### config.mk
export PLATFORM = ihp-sg13g2
export DESIGN_NAME = expr_emitter
export DESIGN_NICKNAME = d
export VERILOG_FILES = /design/src/rtl/expr_pkg.sv /design/src/rtl/expr_emit_fifo.sv /design/src/rtl/expr_emitter.sv
export SDC_FILE = /design/constraint.sdc
export NUM_CORES = 1
export LEC_CHECK = 0
export BUFFER_PORTS_ARGS = -buffer_cell sg13g2_buf_2
export CAP_MARGIN = 10
export CORE_UTILIZATION = 50
export CTS_BUF_LIST = sg13g2_buf_16
export DETAILED_ROUTE_END_ITERATION = 10
export PLACE_DENSITY_LB_ADDON = 0.15
export SYNTH_ARGS = -nofsm -noshare
export SYNTH_HDL_FRONTEND = slang
export SYNTH_SLANG_ARGS = --single-unit
### constraint.sdc
create_clock -name clk -period 2.7 [get_ports clk]
set_clock_uncertainty 0.15 [all_clocks]
set_input_delay 0.54 -clock clk [delete_from_list [all_inputs] [get_ports clk]]
set_output_delay 0.54 -clock clk [all_outputs]
set_load 0.005 [all_outputs]
### src/rtl/expr_pkg.sv
`default_nettype none
// +-----------------------------------------------------------------------+
// | expr_pkg: shared constants for the expression-stream token emitter    |
// | Rev 1.0 - initial release                                             |
// +-----------------------------------------------------------------------+
package expr_pkg;

   localparam logic [7:0] CH_0    = 8'h30;
   localparam logic [7:0] CH_PLUS = 8'h2B;
   localparam logic [7:0] CH_MUL  = 8'h2A;
   localparam logic [7:0] CH_EQ   = 8'h3D;

   localparam logic TK_DIG = 1'b0;
   localparam logic TK_OP  = 1'b1;

   localparam int          ST_W       = 2;
   localparam logic [ST_W-1:0] ST_EXP_DIG = 2'd0;
   localparam logic [ST_W-1:0] ST_EXP_OP  = 2'd1;
   localparam logic [ST_W-1:0] ST_ERR     = 2'd2;
   localparam logic [ST_W-1:0] ST_TERM    = 2'd3;

   function automatic logic [7:0] op_char(input logic code);
      return code ? CH_MUL : CH_PLUS;
   endfunction

endpackage
`default_nettype wire

### src/rtl/expr_emit_fifo.sv
`default_nettype none
// +-----------------------------------------------------------------------+
// | expr_emit_fifo: byte FIFO whose head is held in a register (dout)     |
// | Rev 1.0 - initial release                                             |
// +-----------------------------------------------------------------------+
module expr_emit_fifo #(
   parameter int DEPTH = 4
) (
   input  logic       clk,
   input  logic       clr_n,
   input  logic       push,
   input  logic [7:0] push_data,
   input  logic       pop,
   output logic       full,
   output logic       empty,
   output logic [7:0] dout
);

   localparam int AW = $clog2(DEPTH);
   localparam int CW = AW + 1;
   localparam logic [CW-1:0] FULL_CNT = CW'(DEPTH);

   logic [7:0]    mem_q [DEPTH];
   logic [7:0]    mem_d [DEPTH];
   logic [AW-1:0] wr_ptr_q, wr_ptr_d;
   logic [AW-1:0] rd_ptr_q, rd_ptr_d;
   logic [CW-1:0] count_q, count_d;
   logic [7:0]    dout_q, dout_d;
   logic          do_push, do_pop;

   assign full    = (count_q == FULL_CNT);
   assign empty   = (count_q == '0);
   assign do_push = push && !full;
   assign do_pop  = pop && !empty;
   assign dout    = dout_q;

   always_comb begin
      mem_d    = mem_q;
      wr_ptr_d = wr_ptr_q;
      rd_ptr_d = rd_ptr_q;
      count_d  = count_q;
      if (do_push) begin
         mem_d[wr_ptr_q] = push_data;
         wr_ptr_d        = wr_ptr_q + 1'b1;
      end
      if (do_pop) begin
         rd_ptr_d = rd_ptr_q + 1'b1;
      end
      case ({do_push, do_pop})
         2'b10:   count_d = count_q + 1'b1;
         2'b01:   count_d = count_q - 1'b1;
         default: count_d = count_q;
      endcase
      // Head register tracks the next-cycle head so a pushed byte is visible one edge later.
      dout_d = (count_d != '0) ? mem_d[rd_ptr_d] : dout_q;
   end

   always_ff @(posedge clk) begin
      mem_q <= mem_d;
   end

   always_ff @(posedge clk or negedge clr_n) begin
      if (!clr_n) begin
         wr_ptr_q <= '0;
         rd_ptr_q <= '0;
         count_q  <= '0;
         dout_q   <= '0;
      end else begin
         wr_ptr_q <= wr_ptr_d;
         rd_ptr_q <= rd_ptr_d;
         count_q  <= count_d;
         dout_q   <= dout_d;
      end
   end

endmodule
`default_nettype wire

### src/rtl/expr_emitter.sv
`default_nettype none
// +-----------------------------------------------------------------------+
// | expr_emitter: grammar-checking token-to-ASCII serializer with FIFO    |
// | Optional '=' terminator after each expression: EXPR_EMITTER_TERM_EN   |
// | Rev 1.0 - initial release                                             |
// +-----------------------------------------------------------------------+
module expr_emitter
   import expr_pkg::*;
#(
   parameter int FIFO_DEPTH = 4
) (
   input  logic       clk,
   input  logic       clr_n,
   input  logic       tok_valid,
   output logic       tok_ready,
   input  logic       tok_kind,
   input  logic [3:0] tok_val,
   input  logic       tok_last,
   output logic [7:0] out_data,
   output logic       out_valid,
   input  logic       out_ready,
   output logic       expr_done,
   output logic       err
);

`ifdef EXPR_EMITTER_TERM_EN
   localparam logic [ST_W-1:0] ST_AFTER_LAST = ST_TERM;
`else
   localparam logic [ST_W-1:0] ST_AFTER_LAST = ST_EXP_DIG;
`endif

   logic [ST_W-1:0] state_q, state_d;
   logic            err_q, err_d;
   logic            done_q, done_d;

   logic       fifo_full, fifo_empty;
   logic       push, pop;
   logic [7:0] push_data;
   logic       accept, digit_ok, op_ok;

   // Gated by clr_n so the source sees no ready while reset is held.
   assign tok_ready = clr_n && !fifo_full && (state_q != ST_TERM);
   assign accept    = tok_valid && tok_ready;
   assign digit_ok  = (tok_kind == TK_DIG) && (tok_val <= 4'd9);
   assign op_ok     = (tok_kind == TK_OP) && (tok_val <= 4'd1);
   assign out_valid = !fifo_empty;
   assign pop       = out_valid && out_ready;
   assign expr_done = done_q;
   assign err       = err_q;

   always_ff @(posedge clk or negedge clr_n) begin
      if (!clr_n) begin
         state_q <= ST_EXP_DIG;
         err_q   <= 1'b0;
         done_q  <= 1'b0;
      end else begin
         state_q <= state_d;
         err_q   <= err_d;
         done_q  <= done_d;
      end
   end

   always_comb begin
      state_d = state_q;
      case (state_q)
         ST_EXP_DIG: begin
            if (accept) begin
               if (digit_ok) state_d = tok_last ? ST_AFTER_LAST : ST_EXP_OP;
               else          state_d = tok_last ? ST_EXP_DIG : ST_ERR;
            end
         end
         ST_EXP_OP: begin
            if (accept) begin
               if (op_ok) state_d = ST_EXP_DIG;
               else       state_d = tok_last ? ST_EXP_DIG : ST_ERR;
            end
         end
         ST_ERR: begin
            if (accept && tok_last) state_d = ST_EXP_DIG;
         end
`ifdef EXPR_EMITTER_TERM_EN
         ST_TERM: begin
            if (!fifo_full) state_d = ST_EXP_DIG;
         end
`endif
         default: state_d = ST_EXP_DIG;
      endcase
   end

   always_comb begin
      push      = 1'b0;
      push_data = 8'h00;
      err_d     = 1'b0;
      done_d    = 1'b0;
      case (state_q)
         ST_EXP_DIG: begin
            if (accept) begin
               if (digit_ok) begin
                  push      = 1'b1;
                  push_data = CH_0 + {4'd0, tok_val};
`ifndef EXPR_EMITTER_TERM_EN
                  done_d    = tok_last;
`endif
               end else begin
                  err_d = 1'b1;
               end
            end
         end
         ST_EXP_OP: begin
            if (accept) begin
               if (op_ok) begin
                  // A trailing operator is still emitted but flags the expression as broken.
                  push      = 1'b1;
                  push_data = op_char(tok_val[0]);
                  err_d     = tok_last;
               end else begin
                  err_d = 1'b1;
               end
            end
         end
`ifdef EXPR_EMITTER_TERM_EN
         ST_TERM: begin
            if (!fifo_full) begin
               push      = 1'b1;
               push_data = CH_EQ;
               done_d    = 1'b1;
            end
         end
`endif
         default: ;
      endcase
   end

   expr_emit_fifo #(
      .DEPTH (FIFO_DEPTH)
   ) u_fifo (
      .clk       (clk),
      .clr_n     (clr_n),
      .push      (push),
      .push_data (push_data),
      .pop       (pop),
      .full      (fifo_full),
      .empty     (fifo_empty),
      .dout      (out_data)
   );

endmodule
`default_nettype wire

==> results.json, run 1 <==
{
  "seq_area_sq_um": 2498,
  "power_density_nw_per_um2": 493.4,
  "path_buf_inv": 3,
  "viasPerCell": 6.140,
  "cts_setup_buffers": 0,
  "crit_path_cell_trace": "buf_2 -> nand3b_1 -> a21o_1 -> a21oi_2 -> buf_1 -> and4_1 -> or2_2 -> buf_1 -> a221oi_1 -> a21o_1",
  "fillers": 467,
  "routed_wl_mm": 8.006,
  "taps": 0,
  "fin_crit_ns": 2.172,
  "syn2layout_area_growth_pct": 14.13,
  "timing.final.crit_share_pct": 80.45,
  "cts_buffers": 9,
  "io_buffers": 21,
  "cp_top_family": "compound AO/OA/AOI/OAI gates",
  "cp_num_cells": 10,
  "p_leak_nw": 269.9,
  "utilization_pct": 59.73,
  "tightest_slew_ns": 0.5182,
  "worst_setup_path_end_kind": "flip-flop",
  "rsz0062_at_grt": "false",
  "clock_path_buffers": 2,
  "dp_hpwl_mm": 6.236,
  "slowest_delay_ns": 0.21,
  "max-vdd-ir-drop_mv": 4.804,
  "cts_root_buf": "buf_16",
  "netlist_instances": 255,
  "hold_viol": 0,
  "hp-class": "reg2reg",
  "cp.arrival_ns": 2.07,
  "grt_start_max_net_pins": 9,
  "mostFrequentLayoutCells": "dfrbpq_1 (51), tiehi (32), inv_1 (25)",
  "holdWs_ns": 0.1198,
  "path_clk_slew_ns": 0.02,
  "cts_htree_levels": 3,
  "seq_area_frac_synth_pct": 51.59,
  "whs_path_depth": 1,
  "wl_metal2_mm": 4.386,
  "drt_iter0_drc": 133,
  "outcome": "finished, final reports clean",
  "fin_setup_tns_ns": 0,
  "setup_violations": 0,
  "maxCapViolCount": 0,
  "die_y_um": 133.4,
  "pre_cts_ws_ns": 0.3705,
  "syn_area_sq_um": 4843,
  "cp.required_ns": 2.60,
  "cts_tree": "done",
  "max_freq_mhz": 460.4,
  "dieArea_sq_um": 17800,
  "slew_headroom_pct": 79.33,
  "cp-start-kind": "input pin",
  "gr-usage-all-layers_pct": 6.724,
  "rows": 25,
  "layout-drive-gt1-share_pct": 12.42,
  "criticalPathCategory": "in2reg",
  "initial_core_util_pct": 52.33,
  "nets": 329,
  "grt_pass1_vias": 2051,
  "syn_avg_cell_area_sq_um": 18.99,
  "core_sq_um": 9253,
  "num_vias": 1977,
  "crit_path_top_delay_cell": "buf_1",
  "layout_commonest_cell": "dfrbpq_1",
  "avgRoutedWirePerCell_um": 24.86,
  "slew_violations": 0,
  "metal4WireLength_um": 93,
  "grt_util_metal4_pct": 0,
  "yosysWarnings": 1,
  "synth_seq_cells": 51,
  "antenna_found_initial": 0,
  "cts_resized": 0,
  "ctsHoldBuffers": 0,
  "grt_busiest_layer": "Metal2",
  "grt_pass1_wl_mm": 13.10,
  "clkLatencyLatePin_ns": 0.16,
  "io_pins": 22,
  "grt.overflow.total": 0,
  "yosysUniqueCellTypes": 37,
  "multi_input_area_sq_um": 1931,
  "power_mw": 2.727,
  "route.metal3.wl_mm": 3.510,
  "path_max_fanout": 8,
  "drtPass1Iterations": 4,
  "drc": 0,
  "dieWidth_um": 133.4,
  "place_congestion": 0.4655,
  "fin_ws_ns": 0.5278,
  "reg2regPathDepth": 10,
  "gr-usage-metal3_pct": 10.57,
  "diodes": 0,
  "grtUsagemetal2_pct": 17.11,
  "drv_fanout": 0,
  "postRouteAntennaNets": 0,
  "clkSinkCount": 51
}
-- cells in the mapped netlist --
| cell type | number | area [sq um] |
|---|---|---|
| nand4_1 | 3 | 32.66 |
| inv_1 | 20 | 108.9 |
| buf_16 | 3 | 136.1 |
| xnor2_1 | 3 | 43.55 |
| nor2b_1 | 2 | 18.14 |
| a221oi_1 | 11 | 159.7 |
| nor2_1 | 9 | 65.32 |
| buf_8 | 2 | 47.17 |
| nor4_1 | 3 | 32.66 |
| and2_1 | 17 | 154.2 |
| dfrbpq_1 | 51 | 2498 |
| and3_1 | 3 | 38.10 |
| buf_2 | 3 | 27.22 |
| inv_4 | 2 | 21.77 |
| a21oi_1 | 8 | 72.58 |
| nand3b_1 | 5 | 63.50 |
| a21o_1 | 10 | 127.0 |
| nor3_2 | 1 | 16.33 |
| o21ai_1 | 15 | 136.1 |
| buf_1 | 3 | 21.77 |
| a22oi_1 | 4 | 43.39 |
| mux4_1 | 4 | 152.4 |
| xor2_1 | 2 | 29.03 |
| a21oi_2 | 2 | 29.03 |
| nand2_2 | 2 | 21.77 |
| nor2_2 | 2 | 21.77 |
| or2_2 | 1 | 10.89 |
| nand3_1 | 15 | 136.1 |
| nand2b_1 | 8 | 72.58 |
| tiehi | 1 | 7.258 |
| mux2_1 | 14 | 254.0 |
| nand2_1 | 10 | 72.58 |
| nor3_1 | 10 | 90.72 |
| and4_1 | 1 | 14.52 |
| or3_1 | 1 | 12.70 |
| buf_4 | 3 | 43.55 |
| or2_1 | 1 | 9.072 |
-- metrics by stage --
stage                     area, sq um  cells
after floorplan                  5068    286
after global placement           5091    308
after detailed placement         5091    308
after CTS                        5527    322
after global routing             5527    322
final                            5527    322
-- cell type report --
cell class | instances | share of cell area (%)
sequential | 51 | 45.21
multi-input combinational | 167 | 34.93
clock buffer | 9 | 7.387
timing repair buffer | 36 | 5.417
tie | 32 | 4.202
inverter | 22 | 2.364
clock inverter | 5 | 0.4924
-- cell families (layout without fill, tap and decap cells) --
kind of cell / after synthesis / in the layout / synth area share (%)
compound gates: 50 / 50 / 11.72
other cells: 1 / 32 / 0.1499
simple gates: 94 / 94 / 18.25
buf+inv: 36 / 72 / 8.393
mux: 18 / 18 / 8.393
xor+xnor: 5 / 5 / 1.499
flops: 51 / 51 / 51.59
-- flip-flops by register name (all words and copies together) (netlist names) --
signal	flops
err	1
u_fifo.mem_q	32
expr_done	1
u_fifo.count_q	3
u_fifo.wr_ptr_q	2
u_fifo.rd_ptr_q	2
u_fifo.dout	8
state_q	2
-- final timing paths --
kind                       slack, ns             start                 end
hold / removal                  0.12  u_fifo.mem_q[22]    u_fifo.mem_q[22]
setup reg to reg                0.66        state_q[0]      u_fifo.dout[3]
max in group asynchronous       1.17             clr_n   u_fifo.count_q[0]
min in group asynchronous       0.70             clr_n  u_fifo.rd_ptr_q[0]
setup / recovery                0.53             clr_n      u_fifo.dout[3]
hold reg to reg                 0.12  u_fifo.mem_q[22]    u_fifo.mem_q[22]
-- power breakdown --
part	internal, mW	switching, mW	total [mW]
Combinational	0.317	0.311	0.629
Sequential	1.31	0.0759	1.39
Clock	0.490	0.223	0.713
Total	2.12	0.610	2.73
-- metal layers --
metal | share of wire (%) | up-vias
Metal5 | 0.19 | -
Metal1 | - | 1038
Metal2 | 55 | 905
Metal4 | 1.2 | 2
Metal3 | 44 | 32
(Power assumes the default switching activity.)
==> inputs of run 2 (changes only) <==
Settings changed: ABC_AREA from default to 1.
Clock period 2.7 ns to 2 ns, I/O delays scaled along.
==> results.json, run 2 <==
{
  "outcome": "finished, final reports clean",
  "maxCapViolCount": 0,
  "layout_commonest_cell": "nand2_1",
  "p_int_mw": 3.027,
  "cts_resized": 0,
  "drc": 0,
  "mostFrequentLayoutCells": "nand2_1 (80), nand3_1 (58), dfrbpq_1 (51)",
  "place_congestion": 0.4355,
  "diodes": 0,
  "yosys-top-cells-count": "nand2_1 (80), nand3_1 (58), dfrbpq_1 (51)",
  "wl_metal2_mm": 3.928,
  "cp_common_cell": "nand2_2",
  "postRouteAntennaNets": 0,
  "grt_util_metal4_pct": 0,
  "grt_start_max_net_pins": 9,
  "path_max_fanout": 8,
  "seq_area_frac_synth_pct": 52.20,
  "synth_area_leader_cell": "dfrbpq_1",
  "netSwitchingPower_mw": 1.079,
  "tightest_slew_ns": 0.2401,
  "routed_wl_mm": 7.975,
  "timing.final.crit_share_pct": 90.19,
  "crit_path_cell_trace": "buf_2 -> nor2_1 -> nand2_1 -> nor2_2 -> nand2b_2 -> nand2_2 -> nand2_2 -> nand2_2 -> nand2_1 -> nand2_1 -> nor2_1 -> nand2_2 -> buf_2 -> nor2_1 -> a21oi_1",
  "p_seq_share_pct": 48.3,
  "drtPass1Iterations": 4,
  "ctsHoldBuffers": 0,
  "io_buffers": 21,
  "p_clk_share_pct": 23.3,
  "gr-usage-metal3_pct": 11.08,
  "drt_iter0_drc": 140,
  "rows": 25,
  "dieArea_sq_um": 17650,
  "criticalPathCategory": "in2reg",
  "cp.required_ns": 1.89,
  "core_sq_um": 9208,
  "fillers": 489,
  "hold_start": "u_fifo.mem_q[23]",
  "seq_area_sq_um": 2498,
  "fin_crit_ns": 1.804,
  "netlist_instances": 324,
  "dieWidth_um": 132.8,
  "max_freq_mhz": 554.4,
  "nets": 409,
  "fin_setup_tns_ns": 0,
  "slew_violations": 0,
  "grt_pass1_wl_mm": 12.93,
  "sw_frac_of_total_pct": 26.28,
  "grt.overflow.total": 0,
  "io_pins": 22,
  "cts_htree_levels": 3,
  "synth_seq_cells": 51,
  "avgRoutedWirePerCell_um": 19.84,
  "cts_buffers": 9,
  "crit_path_top_delay_cell": "nand2b_2",
  "cts_setup_buffers": 0,
  "grt_pass1_vias": 2232,
  "yosysWarnings": 1,
  "synth_area_leaders": "dfrbpq_1 (52%), nand2_1 (12%), nand3_1 (11%)",
  "r2r-start": "state_q[0]",
  "syn_area_sq_um": 4786,
  "metal4WireLength_um": 253,
  "cts_root_buf": "buf_16",
  "pre_cts_ws_ns": 0.05551,
  "drv_fanout": 0,
  "ys.flop_type": "dfrbpq_1",
  "clkLatencyLatePin_ns": 0.16,
  "dp_hpwl_mm": 6.207,
  "taps": 0,
  "max-vdd-ir-drop_mv": 6.604,
  "fin_ws_ns": 0.1963,
  "largest_register_ffs": 32,
  "gr-usage-all-layers_pct": 6.697,
  "setup_violations": 0,
  "clock_path_buffers": 2,
  "layout-drive-gt1-share_pct": 13.93,
  "route.metal3.wl_mm": 3.780,
  "cts_tree": "done",
  "slowest_delay_ns": 0.13,
  "top_register": "u_fifo.mem_q",
  "worst_setup_path_end_kind": "flip-flop",
  "cp-start-kind": "input pin",
  "power_density_nw_per_um2": 718.5,
  "grt_busiest_layer": "Metal2",
  "synth_top_area_share_pct": 52.20,
  "worstSetupStartpoint": "tok_val[1]",
  "multi_input_area_sq_um": 2068,
  "slew_headroom_pct": 90.43,
  "syn_avg_cell_area_sq_um": 14.77,
  "initial_core_util_pct": 51.98,
  "hp-class": "reg2reg",
  "syn2layout_area_growth_pct": 19.41,
  "rsz0062_at_grt": "false",
  "path_clk_slew_ns": 0.02,
  "num_vias": 2155,
  "p_leak_nw": 250.5,
  "combPwrFrac_pct": 28.4,
  "yosysUniqueCellTypes": 24,
  "synth.most_common_cell": "nand2_1",
  "die_y_um": 132.8,
  "viasPerCell": 5.361,
  "antenna_found_initial": 0,
  "clkSinkCount": 51,
  "cp.arrival_ns": 1.69,
  "hold_viol": 0,
  "grtUsagemetal2_pct": 16.31
}
run 2: power by group through the flow:
stage          clock [mW]  sequential (mW)  combinational [mW]
6_report            0.958             1.98                1.17
5_1_grt              1.01             2.01                1.32
4_1_cts             0.973             1.98                1.17
3_5_place_dp            0             1.99                1.16
3_3_place_gp            0             1.99                1.17
2_1_floorplan           0             1.97               0.842
run 2: area by class of cell:
| class | count | area share, % |
|---|---|---|
| multi-input cells | 238 | 36.19 |
| tie cells | 32 | 4.063 |
| clock buffers | 9 | 7.143 |
| inverters | 30 | 3.016 |
| clock inverters | 5 | 0.4762 |
| flip-flops and latches | 51 | 43.71 |
| repair buffers | 37 | 5.397 |
run 2: routing by layer:
metal	share of wire, %	vias up
Metal5	0.15	-
Metal4	3.2	2
Metal3	47	34
Metal2	49	924
Metal1	-	1195
run 2: worst max-delay path, delay by kind of cell:
| kind | cells | cell delay, ns |
|---|---|---|
| AOI/OAI and AO/OA | 1 | 0.04 |
| buffers and inverters | 2 | 0.20 |
| and+or+nand+nor | 12 | 1.04 |
run 2: path summary, 6_finish.rpt:
kind | end | slack (ns) | cells past startpoint
min in group asynchronous | expr_done | 0.31 | 1
hold reg to reg | u_fifo.mem_q[23] | 0.12 | 1
setup reg to reg | u_fifo.dout[5] | 0.28 | 15
max in group asynchronous | u_fifo.dout[3] | 0.81 | 3
hold / removal | u_fifo.mem_q[23] | 0.12 | 1
setup / recovery | u_fifo.dout[5] | 0.20 | 15
run 2: metrics by stage:
step                utilization [%]  hold slack [ns]  total power, mW  instances  cell area [sq um]
detailed placement            57.34           0.1163            3.154        388               5280
floorplan                         -           0.1036            2.809        355               5011
CTS                           62.07           0.1229            4.126        402               5715
global placement              57.34           0.1163            3.155        388               5280
global route                  62.07           0.1350            4.340        402               5715
finish                        62.07           0.1205            4.107        402               5715
run 2: cells by family after synthesis:
| group | Yosys count | share of synthesized area (%) |
|---|---|---|
| simple gates | 219 | 39.16 |
| flops | 51 | 52.20 |
| buf+inv | 34 | 4.435 |
| compound gates | 15 | 2.843 |
| xor+xnor | 4 | 1.213 |
| other cells | 1 | 0.1516 |
==> inputs of run 3 (changes only) <==
Settings changed: ABC_AREA 1 to default, TNS_END_PERCENT from default to 1.
==> results.json, run 3 (synthesis results as in run 1) <==
{
  "drt_iter0_drc": 87,
  "whs_path_depth": 1,
  "timing.final.crit_share_pct": 88.01,
  "drtPass1Iterations": 4,
  "reg2reg_slack_ns": 0.29,
  "setup_violations": 0,
  "cp-start-kind": "input pin",
  "grt.overflow.total": 0,
  "rows": 25,
  "dieArea_sq_um": 17800,
  "maxCapViolCount": 0,
  "hp-class": "reg2reg",
  "routed_wl_mm": 8.247,
  "initial_core_util_pct": 52.33,
  "cts_htree_levels": 3,
  "cts_buffers": 9,
  "grt_pass1_wl_mm": 13.22,
  "cp.required_ns": 1.90,
  "rsz0062_at_grt": "false",
  "postRouteAntennaNets": 0,
  "diodes": 0,
  "cts_resized": 0,
  "dp_hpwl_mm": 6.438,
  "cp.arrival_ns": 1.66,
  "slew_violations": 0,
  "largest_register_ffs": 32,
  "avgRoutedWirePerCell_um": 24.99,
  "layout_commonest_cell": "dfrbpq_1",
  "io_buffers": 21,
  "max_freq_mhz": 568.1,
  "clkLatencyLatePin_ns": 0.16,
  "layout-drive-gt1-share_pct": 13.64,
  "drv_fanout": 0,
  "gr-usage-all-layers_pct": 6.850,
  "ctsHoldBuffers": 0,
  "reg2regPathDepth": 9,
  "io_pins": 22,
  "cts_root_buf": "buf_16",
  "num_vias": 1976,
  "mostFrequentLayoutCells": "dfrbpq_1 (51), tiehi (32), inv_1 (25)",
  "holdWs_ns": 0.1179,
  "syn2layout_area_growth_pct": 15.92,
  "taps": 0,
  "p_leak_nw": 260.7,
  "antenna_found_initial": 0,
  "worst_setup_path_end_kind": "flip-flop",
  "viasPerCell": 5.988,
  "outcome": "finished, final reports clean",
  "max-vdd-ir-drop_mv": 9.196,
  "dieWidth_um": 133.4,
  "nets": 337,
  "fin_crit_ns": 1.760,
  "core_sq_um": 9253,
  "clkSinkCount": 51,
  "grt_start_max_net_pins": 9,
  "hold-path-endpoint": "u_fifo.mem_q[14]",
  "grt_pass1_vias": 1996,
  "cts_tree": "done",
  "criticalPathCategory": "in2reg",
  "drc": 0,
  "hold_viol": 0,
  "clock_path_buffers": 2,
  "fin_setup_tns_ns": 0,
  "top_register": "u_fifo.mem_q",
  "r2r_end": "u_fifo.dout[1]",
  "power_density_nw_per_um2": 659.5,
  "place_congestion": 0.4617,
  "tightest_slew_ns": 0.4966,
  "path_clk_slew_ns": 0.02,
  "slew_headroom_pct": 80.19,
  "cts_setup_buffers": 0,
  "die_y_um": 133.4,
  "r2r-start": "state_q[1]",
  "path_max_fanout": 7,
  "hold_start": "u_fifo.mem_q[14]"
}
run 3: cell types whose count changed in the layout (fill, tap and decap cells not counted), sizes merged, moves of 6 or more:
cell,change
nand2,-78
nand3,-43
mux2,+14
a221oi,+11
nor2b,-11
a21o,+10
nand2b,-9
inv,-8
nor2,-8
buf,+7
nor3,+6
o21ai,+6
run 3: how the worst max path moves through the flow:
stage | startpoint | to | slack [ns] | cells past startpoint
after floorplan | tok_val[2] | u_fifo.dout[0] | 0.31 | 9
after global placement | clr_n | u_fifo.dout[1] | 0.11 | 10
after detailed placement | tok_val[2] | u_fifo.dout[4] | 0.07 | 9
after CTS | tok_val[2] | u_fifo.dout[3] | 0.24 | 9
after global routing | clr_n | u_fifo.dout[3] | 0.10 | 10
final | tok_val[2] | u_fifo.dout[4] | 0.24 | 9
run 3: per-layer routing:
metal   part of all wire (%)  global-route usage [%]  wire length (um)
Metal5                     0                       0                 0
Metal4                   2.0                       0               169
Metal3                    44                   10.55              3609
Metal2                    54                   17.72              4469
run 3: stage by stage:
step                      cell area [sq um]  power (mW)  setup WS [ns]  util, %  cells
after floorplan                        5068       2.576         0.3136        -    286
after global placement                 5178       2.742         0.1061    55.96    316
after detailed placement               5178       2.759        0.07443    55.96    316
after CTS                              5614       3.728         0.2399    60.67    330
after global routing                   5614       3.869         0.1004    60.67    330
final                                  5614       3.702         0.2397    60.67    330
run 3: final cells by class:
type	instances	area (sq um)
fill	479	3640
sequential	51	2498
multi-input combinational	167	1931
clock buffer	9	408.2
timing repair buffer	44	386.5
tie	32	232.2
inverter	22	130.6
clock inverter	5	27.22
run 3: power by group:
group,switching [mW],internal [mW]
clock network,0.299,0.661
registers,0.105,1.77
logic,0.426,0.444
total,0.830,2.87
run 3: worst max-delay path, cell delays in order:
cell and delay [ns]:
buf_2 0.07, o21ai_1 0.15, nand3b_1 0.20, a21oi_2 0.15, nand3_1 0.10, buf_2 0.15, mux2_1 0.15, mux4_1 0.19
mux2_1 0.11
